## src/rtl/neuron_input_loader.sv

```systemverilog
// ---------------------------------------------------------------------------
// neuron_input_loader
//
// Purpose:
//   Upstream feeder for the parallel dot-product neuron. A serial valid/ready
//   stream of (activation, weight) beats is packed lane by lane into
//   INPUT_WIDTH-wide parallel vectors. Each vector is launched with a single
//   one-cycle valid pulse. The stream is then stalled until the neuron reports
//   completion, so only one vector is ever in flight.
//
// Ports:
//   clk          clock, all logic on the rising edge
//   rst          synchronous active-high reset
//   s_valid      stream beat valid
//   s_ready      loader can accept a beat (only while filling)
//   s_act        signed activation of the current beat
//   s_wgt        signed weight of the current beat
//   s_bias       signed bias, taken from beat 0 of a vector only
//   s_last       final beat of a vector (may arrive early for short vectors)
//   a_out        packed activations, lane k = beat k
//   w_out        packed weights, lane k = beat k
//   bias_out     bias for the vector being presented
//   valid_out    one-cycle launch pulse to the neuron
//   neuron_done  completion strobe from the neuron
//   busy         high while a vector is launching or in flight
//   vec_count    vectors issued since reset, wraps
//   err_no_last  sticky: a vector filled every lane without s_last
// ---------------------------------------------------------------------------
module neuron_input_loader #(
  parameter int INPUT_WIDTH = 10,
  parameter int DATA_WIDTH  = 16,
  parameter int CNT_WIDTH   = 16
) (
  input  logic                                   clk,
  input  logic                                   rst,
  input  logic                                   s_valid,
  output logic                                   s_ready,
  input  logic signed [DATA_WIDTH-1:0]           s_act,
  input  logic signed [DATA_WIDTH-1:0]           s_wgt,
  input  logic signed [DATA_WIDTH-1:0]           s_bias,
  input  logic                                   s_last,
  output logic [INPUT_WIDTH-1:0][DATA_WIDTH-1:0] a_out,
  output logic [INPUT_WIDTH-1:0][DATA_WIDTH-1:0] w_out,
  output logic signed [DATA_WIDTH-1:0]           bias_out,
  output logic                                   valid_out,
  input  logic                                   neuron_done,
  output logic                                   busy,
  output logic [CNT_WIDTH-1:0]                   vec_count,
  output logic                                   err_no_last
);

  // Beat index is just wide enough to address every lane.
  localparam int IDX_W = (INPUT_WIDTH > 1) ? $clog2(INPUT_WIDTH) : 1;
  localparam logic [IDX_W-1:0] LAST_IDX = IDX_W'(INPUT_WIDTH - 1);

  typedef enum logic [1:0] {
    ST_FILL  = 2'd0,
    ST_ISSUE = 2'd1,
    ST_WAIT  = 2'd2
  } state_e;

  state_e state_q, state_d;

  logic [INPUT_WIDTH-1:0][DATA_WIDTH-1:0] a_q, a_d;
  logic [INPUT_WIDTH-1:0][DATA_WIDTH-1:0] w_q, w_d;
  logic [DATA_WIDTH-1:0]                  bias_q, bias_d;
  logic [IDX_W-1:0]                       idx_q, idx_d;
  logic [CNT_WIDTH-1:0]                   cnt_q, cnt_d;
  logic                                   err_q, err_d;

  logic beat_accept;
  logic at_last_lane;
  logic fill_done;

  // A beat is only consumed in FILL; s_ready is derived from the state alone,
  // so a beat offered during ISSUE/WAIT simply waits at the source.
  assign beat_accept  = s_valid & s_ready;
  assign at_last_lane = (idx_q == LAST_IDX);
  // Either an explicit s_last or running out of lanes closes the vector.
  assign fill_done    = beat_accept & (s_last | at_last_lane);

  // -------------------------------------------------------------------------
  // State register
  // -------------------------------------------------------------------------
  always_ff @(posedge clk) begin
    if (rst) begin
      state_q <= ST_FILL;
    end else begin
      state_q <= state_d;
    end
  end

  // -------------------------------------------------------------------------
  // Next-state logic. ISSUE always lasts exactly one cycle; a done strobe
  // outside WAIT is not meaningful and is ignored.
  // -------------------------------------------------------------------------
  always_comb begin
    state_d = state_q;
    case (state_q)
      ST_FILL: begin
        if (fill_done) begin
          state_d = ST_ISSUE;
        end
      end
      ST_ISSUE: begin
        state_d = ST_WAIT;
      end
      ST_WAIT: begin
        if (neuron_done) begin
          state_d = ST_FILL;
        end
      end
      default: begin
        state_d = ST_FILL;
      end
    endcase
  end

  // -------------------------------------------------------------------------
  // Moore outputs: handshake, launch pulse and busy depend on state only.
  // -------------------------------------------------------------------------
  always_comb begin
    s_ready   = 1'b0;
    valid_out = 1'b0;
    busy      = 1'b0;
    case (state_q)
      ST_FILL: begin
        s_ready = 1'b1;
      end
      ST_ISSUE: begin
        valid_out = 1'b1;
        busy      = 1'b1;
      end
      ST_WAIT: begin
        busy = 1'b1;
      end
      default: begin
        s_ready = 1'b0;
      end
    endcase
  end

  // -------------------------------------------------------------------------
  // Datapath next-state. Lanes and bias are cleared when the neuron finishes
  // so that a following short vector leaves its unused lanes at zero and
  // contributes nothing to the dot product.
  // -------------------------------------------------------------------------
  always_comb begin
    a_d    = a_q;
    w_d    = w_q;
    bias_d = bias_q;
    idx_d  = idx_q;
    cnt_d  = cnt_q;
    err_d  = err_q;
    case (state_q)
      ST_FILL: begin
        if (beat_accept) begin
          a_d[idx_q] = s_act;
          w_d[idx_q] = s_wgt;
          if (idx_q == '0) begin
            bias_d = s_bias;
          end
          if (s_last || at_last_lane) begin
            idx_d = '0;
          end else begin
            idx_d = idx_q + IDX_W'(1);
          end
          // Lanes exhausted without a framing marker: still launch, but flag it.
          if (at_last_lane && !s_last) begin
            err_d = 1'b1;
          end
        end
      end
      ST_ISSUE: begin
        cnt_d = cnt_q + CNT_WIDTH'(1);
      end
      ST_WAIT: begin
        if (neuron_done) begin
          a_d    = '0;
          w_d    = '0;
          bias_d = '0;
          idx_d  = '0;
        end
      end
      default: begin
        idx_d = '0;
      end
    endcase
  end

  // -------------------------------------------------------------------------
  // Datapath registers. Reset discards any partial or in-flight vector.
  // -------------------------------------------------------------------------
  always_ff @(posedge clk) begin
    if (rst) begin
      a_q    <= '0;
      w_q    <= '0;
      bias_q <= '0;
      idx_q  <= '0;
      cnt_q  <= '0;
      err_q  <= 1'b0;
    end else begin
      a_q    <= a_d;
      w_q    <= w_d;
      bias_q <= bias_d;
      idx_q  <= idx_d;
      cnt_q  <= cnt_d;
      err_q  <= err_d;
    end
  end

  assign a_out       = a_q;
  assign w_out       = w_q;
  assign bias_out    = bias_q;
  assign vec_count   = cnt_q;
  assign err_no_last = err_q;

endmodule

```

## config.mk

```make
export PLATFORM = ihp-sg13g2
export DESIGN_NAME = neuron_input_loader
export DESIGN_NICKNAME = d
export VERILOG_FILES = /design/src/rtl/neuron_input_loader.sv
export SDC_FILE = /design/constraint.sdc
export NUM_CORES = 1
export LEC_CHECK = 0
export ABC_AREA = 0
export BUFFER_PORTS_ARGS = -buffer_cell sg13g2_buf_1
export CELL_PAD_IN_SITES_DETAIL_PLACEMENT = 1
export CELL_PAD_IN_SITES_GLOBAL_PLACEMENT = 1
export CORE_UTILIZATION = 35
export CTS_CLUSTER_SIZE = 5
export DETAILED_ROUTE_END_ITERATION = 8
export PLACE_DENSITY_LB_ADDON = 0.3
export SLEW_MARGIN = 20
export SYNTH_ARGS = -nofsm -noshare
export SYNTH_HDL_FRONTEND = slang
export SYNTH_SLANG_ARGS = --single-unit
```

## constraint.sdc

```tcl
create_clock -name clk -period 1.43 [get_ports clk]
set_input_delay 0.286 -clock clk [delete_from_list [all_inputs] [get_ports clk]]
set_output_delay 0.286 -clock clk [all_outputs]
set_load 0.02 [all_outputs]
```

==> results.cfg, run 1 <==
[sta]
finalSetupViolations = 0
post-route-period-util = 0.9480
timing.slew.headroom = 0.8667
min_period_ns = 1.356
rsz0062_at_grt = yes
fanout_violations = 1
whs_ns = 0.1284
tightest_slew_ns = 0.3343
skew_ns = 0.009088
hold_viol_final = 0
layout_setup_ws_ns = 0.07433
final_max_slew_viol_count = 0
fmax_mhz = 737.6

[pwr]
total_power_uw = 29280
p_leak_uw = 2.734
peakVddDrop_mv = 37.88
power-per-cell-area_nw_per_um2 = 705.5

[floorplan]
die_h_um = 328.8
die_area_sq_um = 108100
ios = 409
row_count = 77
fp.coreArea_sq_um = 85360
start_util = 0.3540
die_w_um = 328.8
taps = 0

[global_route]
overflow = 0
grt_max_degree = 17
antenna_found_initial = 0
grt_pass1_wl_um = 132900
grt_util_all_layers = 0.1098
grt_pass1_vias = 16341

[clocking]
cts_tree = done
cts_made_buffers = 89
cts_sinks = 359
clk_latency_ns = 0.33
clkTransAtPathRegs_ns = 0.02
root_buffer = buf_16
cts_buffer_depth = 3
ctsHoldBuffers = 0
htreeDepth = 4

[worst_setup_path]
crit_chain = buf_1 -> nand2b_1 -> buf_1 -> a221oi_1 -> buf_2 -> buf_2 -> nand3_1 -> a21oi_1
arrival_ns = 1.56
end_kind = flop
worst-path-buf-inv = 4
critPathSlowestCell = dfrbpq_2
cp-start-kind = flop
regToRegSetupSlack_ns = 0.07
reg2reg_depth = 8
rr_startpoint = state_q[1]
cp_slowest_stage_delay_ns = 0.20
path_class = flop to flop
crit_family = buffers and inverters
path_max_fanout = 7
rr_endpoint = bias_out[10]
required_ns = 1.63

[logic_synthesis]
seq_area_frac_synth = 0.5821
synth_top_area_frac = 0.5821
ys_types = 34
ys_warn_count = 1
synthFlopType = dfrbpq_1
avgSynthCellArea_sq_um = 17.44
syn-cell-area_sq_um = 30220
netlist.top_cell.by_area = dfrbpq_1
syn_inst = 1733
synth_area_leaders = dfrbpq_1 58%, a21oi_1 9.5%, o21ai_1 8.9%
synth-seq-cells = 359

[drt]
vias_per_cell = 5.581
wl_um = 92150
wl_metal4_um = 1956
initialDrtViolationCount = 754
metal3_length_um = 41940
vias = 15319
wl_per_cell_um = 33.57
firstDrtPassIters = 4
wl_metal2_um = 48250
drc = 0
ant_nets = 0

[min_path]
whs_endpoint = bias_out[1]
min_path_cells = 3
hold_class = input port to flop
worstHoldStart = s_bias[1]

[finish]
fin_nets = 2791
multi_input_area_sq_um = 10040
drive_above_1_share = 0.09545
fillers = 5864
fin_area_sq_um = 41500
syn2layout_area_growth_pct = 37.34
antenna_cells = 0
seqCellArea_sq_um = 17590

[run]
cap_violations = 0

[place]
io_buffer_count = 408
placed_area_sq_um = 36830
dpl_worst_slack_ns = -0.01837
dp_hpwl_um = 71510
place_congestion = 0.5538

[status]
outcome = finished, violations left
violations = fanout limit
metal layers:
metal | share of wire | track usage
Metal2 | 0.52 | 0.2659
Metal3 | 0.46 | 0.1787
Metal4 | 0.021 | 0.002514
Metal5 | 0.000087 | 0
state kept, by name, summed over array words and instances, names as in the netlist:
name	flops
a_out	160
w_out	160
bias_out	16
vec_count	16
idx_q	4
state_q	2
err_no_last	1
where the power goes:
part           internal [uW]  switching, uW
Sequential             13800           60.9
Clock                   9820           3950
Combinational            568           1080
how the worst max path moves through the flow:
stage	from	to	slack [ns]	cells after the start
global route	state_q[1]	w_out[93]	-0.01	8
global placement	neuron_done	w_out[133]	-0.0004	8
floorplan	vec_count[1]	vec_count[15]	0.27	6
detailed placement	neuron_done	w_out[41]	-0.02	8
CTS	state_q[0]	busy	0.003	5
finish	state_q[1]	bias_out[10]	0.07	8
worst register-to-register path: cells and delay by family (launching register included):
kind                   cells  stage delay (ns)
DFF                        1             0.20
and+or+nand+nor            2             0.24
AOI/OAI and AO/OA          2             0.31
buffers and inverters      4             0.47
cells in the final DEF (no fill, tap or decap), types with 2 or more instances in the layout:
cell / n
xnor2_1: 2
a21oi_2: 8
buf_1: 610
buf_4: 32
nand3b_1: 2
and2_1: 15
and3_1: 32
xor2_1: 8
nor2b_1: 6
buf_8: 46
nor4_1: 2
a21oi_1: 316
nand2b_1: 56
buf_2: 65
and4_1: 3
inv_1: 38
nand2_1: 325
o21ai_1: 296
mux2_1: 2
nor2b_2: 4
a221oi_1: 2
nand3_1: 21
dfrbpq_1: 356
nor2_1: 17
or3_1: 4
buf_16: 99
nand4_1: 7
dfrbpq_2: 3
tiehi: 359
Yosys cell counts, types with 8 or more instances:
cell      count
and3_1       33
a21oi_1     316
xor2_1        8
inv_1        37
and2_1       15
buf_2        85
o21ai_1     296
dfrbpq_1    359
nor2_1       17
a21oi_2       8
nand2b_1     56
buf_8        22
nand2_1     326
buf_1        45
buf_4        44
nand3_1      21
timing repair:
item / CTS / global route
resized for setup: 9 / 13
setup buffers: 17 / 9
setup endpoints to repair: 6 / 116
pin swaps: 0 / 3
endpoints found under the hold margin: 0 / 0
stage by stage:
| stage | instances | setup TNS, ns | utilization |
|---|---|---|---|
| after global routing | 2745 | -0.01054 | 0.4862 |
| after detailed placement | 2624 | -0.07743 | 0.4315 |
| after floorplan | 2091 | 0 | - |
| after global placement | 2624 | -0.0004241 | 0.4315 |
| after CTS | 2739 | 0 | 0.4852 |
| final | 2745 | 0 | 0.4862 |
logic make-up (layout without fill, tap and decap cells):
kind of cell           after synthesis  in the layout  synth area share
AO/OA/AOI/OAI                      625            625            0.1898
XOR/XNOR                            10             10          0.004804
buffers and inverters              236            890           0.08581
flip-flops                         359            359            0.5821
multiplexers                         2              2          0.001201
other                                1            359         0.0002402
AND/OR/NAND/NOR                    500            500            0.1361
final cells by class:
cell class	count	area share
multi-input cells	1137	0.2419
clock inverters	1	0.0001312
clock buffers	97	0.1060
flip-flops and latches	359	0.4239
tie cells	359	0.06278
repair buffers	755	0.1604
inverters	37	0.004853
Note: power is estimated with default switching activity, not from simulation.
==> inputs of run 2 (changes only) <==
--- a/config.mk
+++ b/config.mk
@@ -9,6 +9,7 @@
 export BUFFER_PORTS_ARGS = -buffer_cell sg13g2_buf_1
 export CELL_PAD_IN_SITES_DETAIL_PLACEMENT = 1
 export CELL_PAD_IN_SITES_GLOBAL_PLACEMENT = 1
+export CORE_MARGIN = 24
 export CORE_UTILIZATION = 35
 export CTS_CLUSTER_SIZE = 5
 export DETAILED_ROUTE_END_ITERATION = 8
==> results.cfg, run 2 (same netlist as run 1, synthesis figures left out) <==
[sta]
finalSetupViolations = 0
skew_ns = 0.006041
min_period_ns = 1.321
layout_setup_ws_ns = 0.1090
rsz0062_at_grt = no
fmax_mhz = 757.0
tightest_slew_ns = 0.2868
post-route-period-util = 0.9238
final_max_slew_viol_count = 0
timing.slew.headroom = 0.8856
hold_viol_final = 0
fanout_violations = 1

[floorplan]
die_area_sq_um = 116800
row_count = 77
die_h_um = 341.8
die_w_um = 341.8
fp.coreArea_sq_um = 85500
start_util = 0.3534
taps = 0
ios = 409

[place]
place_congestion = 0.5767
dp_hpwl_um = 76250
dpl_worst_slack_ns = -0.003920
io_buffer_count = 408

[finish]
final_common_cell = buf_1
fin_nets = 2765
drive_above_1_share = 0.09342
mostFrequentLayoutCells = 593 x buf_1, 359 x tiehi, 357 x dfrbpq_1
final_util = 0.4821
antenna_cells = 0
fillers = 5847
syn2layout_area_growth_pct = 36.43

[min_path]
hold_class = input port to flop
worstHoldStart = s_bias[15]

[drt]
wl_per_cell_um = 35.55
vias = 15277
ant_nets = 0
wl_um = 96650
firstDrtPassIters = 5
drc = 0
initialDrtViolationCount = 796
vias_per_cell = 5.619

[clocking]
cts_made_buffers = 89
clkTransAtPathRegs_ns = 0.02
cts_tree = done
htreeDepth = 4
cts_buffer_depth = 3
clk_latency_ns = 0.33
cts_sinks = 359
root_buffer = buf_16
ctsHoldBuffers = 0

[status]
violations = fanout limit
outcome = finished, violations left

[global_route]
grt_util_all_layers = 0.1062
grt_pass1_vias = 16452
grt_max_degree = 17
grt_pass1_wl_um = 139100
antenna_found_initial = 0
overflow = 0

[run]
cap_violations = 0

[pwr]
power-per-cell-area_nw_per_um2 = 709.2
p_leak_uw = 2.773
total_power_uw = 29240
peakVddDrop_mv = 32.53

[worst_setup_path]
cp-start-kind = flop
path_class = flop to flop
crit_path_start = idx_q[1]
rr_startpoint = idx_q[1]
path_max_fanout = 8
end_kind = flop
arrival_ns = 1.51
required_ns = 1.62
## run 2: cell types whose count changed in the layout (fill, tap and decap cells not counted), sizes merged
cell	previous run	this run
buf	852	826
## run 2: stage by stage
stage               std cells  area [sq um]  setup TNS, ns  hold slack [ns]
floorplan                2091         32810              0           0.3222
global placement         2615         36680              0           0.2768
detailed placement       2615         36680      -0.007277           0.2793
CTS                      2714         41120      -0.004631          0.07774
global route             2719         41220              0          0.08174
finish                   2719         41220              0           0.1458
## run 2: report_power, final
| group | total, uW | switching, uW | internal, uW |
|---|---|---|---|
| Clock | 13700 | 3920 | 9820 |
| Sequential | 13900 | 57.4 | 13800 |
| Combinational | 1640 | 1090 | 550 |
## run 2: path summary, 6_finish.rpt
| path | end | slack, ns | cells past startpoint |
|---|---|---|---|
| setup / recovery | w_out[56] | 0.11 | 6 |
| hold / removal | bias_out[15] | 0.15 | 3 |
| setup reg to reg | w_out[56] | 0.11 | 6 |
| hold reg to reg | err_no_last | 0.29 | 2 |
## run 2: layer usage
layer / wire length, um / GRT usage / part of all wire
Metal3: 43310 / 0.1720 / 0.45
Metal5: 39 / 0 / 0.00040
Metal4: 1793 / 0.002067 / 0.019
Metal2: 51510 / 0.2594 / 0.53
## run 2: worst max-delay path, cell delays in order, from the launching register on
cell      delay (ns)
dfrbpq_1        0.22
buf_2           0.14
nor2b_2         0.17
a21oi_2         0.22
buf_1           0.21
o21ai_1         0.13
a21oi_1         0.09
## run 2: repair_timing
action / CTS / global route
pin swaps: 0 / 3
resized for setup: 9 / 13
setup buffers: 1 / 5
endpoints found under the hold margin: 0 / 0
setup endpoints to repair: 4 / 84
## run 2: layout make-up
class	count	area, sq um	share of cell area
flip-flops and latches	359	17590	0.4267
multi-input cells	1137	10040	0.2437
repair buffers	729	6376	0.1547
clock buffers	97	4400	0.1067
tie cells	359	2605	0.06320
inverters	37	201.4	0.004886
clock inverters	1	5.443	0.0001320
==> inputs of run 3 (changes only) <==
--- a/config.mk
+++ b/config.mk
@@ -9,7 +9,7 @@
 export BUFFER_PORTS_ARGS = -buffer_cell sg13g2_buf_1
 export CELL_PAD_IN_SITES_DETAIL_PLACEMENT = 1
 export CELL_PAD_IN_SITES_GLOBAL_PLACEMENT = 1
-export CORE_MARGIN = 24
+export CORE_MARGIN = 20
 export CORE_UTILIZATION = 35
 export CTS_CLUSTER_SIZE = 5
 export DETAILED_ROUTE_END_ITERATION = 8
==> results.cfg, run 3 (same netlist as run 1, synthesis figures left out) <==
[global_route]
grt_util_all_layers = 0.1079
grt_pass1_wl_um = 134400
overflow = 0
antenna_found_initial = 0
grt_pass1_vias = 16076
grt_max_degree = 17

[place]
dpl_worst_slack_ns = -0.001364
place_congestion = 0.5633
dp_hpwl_um = 73210
io_buffer_count = 408
dp.cells = 2610

[floorplan]
fp.coreArea_sq_um = 85360
ios = 409
start_util = 0.3540
die_h_um = 333.8
taps = 0
die_area_sq_um = 111400
die_w_um = 333.8
row_count = 77

[pwr]
peakVddDrop_mv = 25.04
p_leak_uw = 2.763
power-per-cell-area_nw_per_um2 = 710.6
total_power_uw = 29200

[status]
violations = fanout limit
outcome = finished, violations left

[worst_setup_path]
cp-start-kind = flop
arrival_ns = 1.57
crit_chain = or4_1 -> a221oi_1 -> buf_4 -> buf_8 -> buf_1 -> nand3_1 -> a21oi_1
crit_path_start = idx_q[0]
path_max_fanout = 8
rr_startpoint = idx_q[0]
cp_slowest_stage_delay_ns = 0.25
required_ns = 1.64
end_kind = flop
critPathSlowestCell = or4_1
path_class = flop to flop
worst-path-buf-inv = 3
crit_family = buffers and inverters

[drt]
vias = 15274
initialDrtViolationCount = 796
ant_nets = 0
drc = 0
wl_um = 93510
vias_per_cell = 5.628
wl_per_cell_um = 34.46
firstDrtPassIters = 5

[sta]
hold_viol_final = 0
min_period_ns = 1.357
tightest_slew_ns = 0.3561
fanout_violations = 1
final_max_slew_viol_count = 0
post-route-period-util = 0.9490
fmax_mhz = 736.9
finalSetupViolations = 0
skew_ns = 0.005353
layout_setup_ws_ns = 0.07290
timing.slew.headroom = 0.8580

[min_path]
hold_class = input port to flop
worstHoldStart = s_bias[10]

[clocking]
root_buffer = buf_16
clkTransAtPathRegs_ns = 0.02
htreeDepth = 4
cts_sinks = 359
cts_tree = done
cts_buffer_depth = 3
clk_latency_ns = 0.33
cts_made_buffers = 89

[finish]
final_cell_count_no_fill = 2714
final_common_cell = buf_1
fin_nets = 2760
antenna_cells = 0
fillers = 5864
drive_above_1_share = 0.09064
syn2layout_area_growth_pct = 35.99
mostFrequentLayoutCells = 595 x buf_1, 359 x tiehi, 356 x dfrbpq_1

[run]
cap_violations = 0
==> run 3: changes by cell type in the layout (fill, tap and decap cells not counted), sizes merged <==
cell,delta
buf,-5
==> run 3: path summary, 6_finish.rpt <==
| check | to | slack [ns] | cells after the start |
|---|---|---|---|
| min reg2reg | err_no_last | 0.29 | 2 |
| min | bias_out[10] | 0.13 | 3 |
| max reg2reg | bias_out[12] | 0.07 | 7 |
| max | bias_out[12] | 0.07 | 7 |
==> run 3: layout make-up <==
cell class	instances	area (sq um)	area share
Clock buffer	97	4400	0.1071
Clock inverter	1	5.443	0.0001325
Inverter	37	201.4	0.004902
Multi-Input combinational cell	1137	10040	0.2444
Sequential cell	359	17590	0.4282
Tie cell	359	2605	0.06341
Timing Repair Buffer	724	6242	0.1519
==> run 3: timing repair <==
item	CTS	global route
hold buffers	0	0
endpoints found under the setup margin	7	62
gates resized for setup	7	14
pin swaps	1	2
setup buffers	4	2
hold endpoints to repair	0	0
==> run 3: where the power goes <==
group | internal, uW | switching, uW
registers | 13800 | 57.3
clock network | 9820 | 3950
logic | 511 | 1070
total | 24100 | 5070
==> run 3: per-stage QoR <==
step | TNS, ns | utilization | hold slack (ns) | instance area (sq um)
floorplan | 0 | - | 0.3222 | 32810
global placement | 0 | 0.4281 | 0.2769 | 36550
detailed placement | -0.001364 | 0.4281 | 0.2839 | 36550
CTS | 0 | 0.4806 | 0.07257 | 41020
global route | -0.04988 | 0.4813 | 0.08044 | 41090
finish | 0 | 0.4813 | 0.1307 | 41090
==> run 3: per-layer routing <==
metal   vias up  wire (um)  GRT usage
Metal3      287      41430     0.1719
Metal4        2       2430   0.003268
Metal1     7724          -          -
Metal5        -          6          0
Metal2     7261      49650     0.2663
==> run 3: tightest hold or removal path: cells and delay by family <==
kind / cells / cell delay, ns
compound gates: 1 / 0.06
simple gates: 1 / 0.03
buf+inv: 1 / 0.05
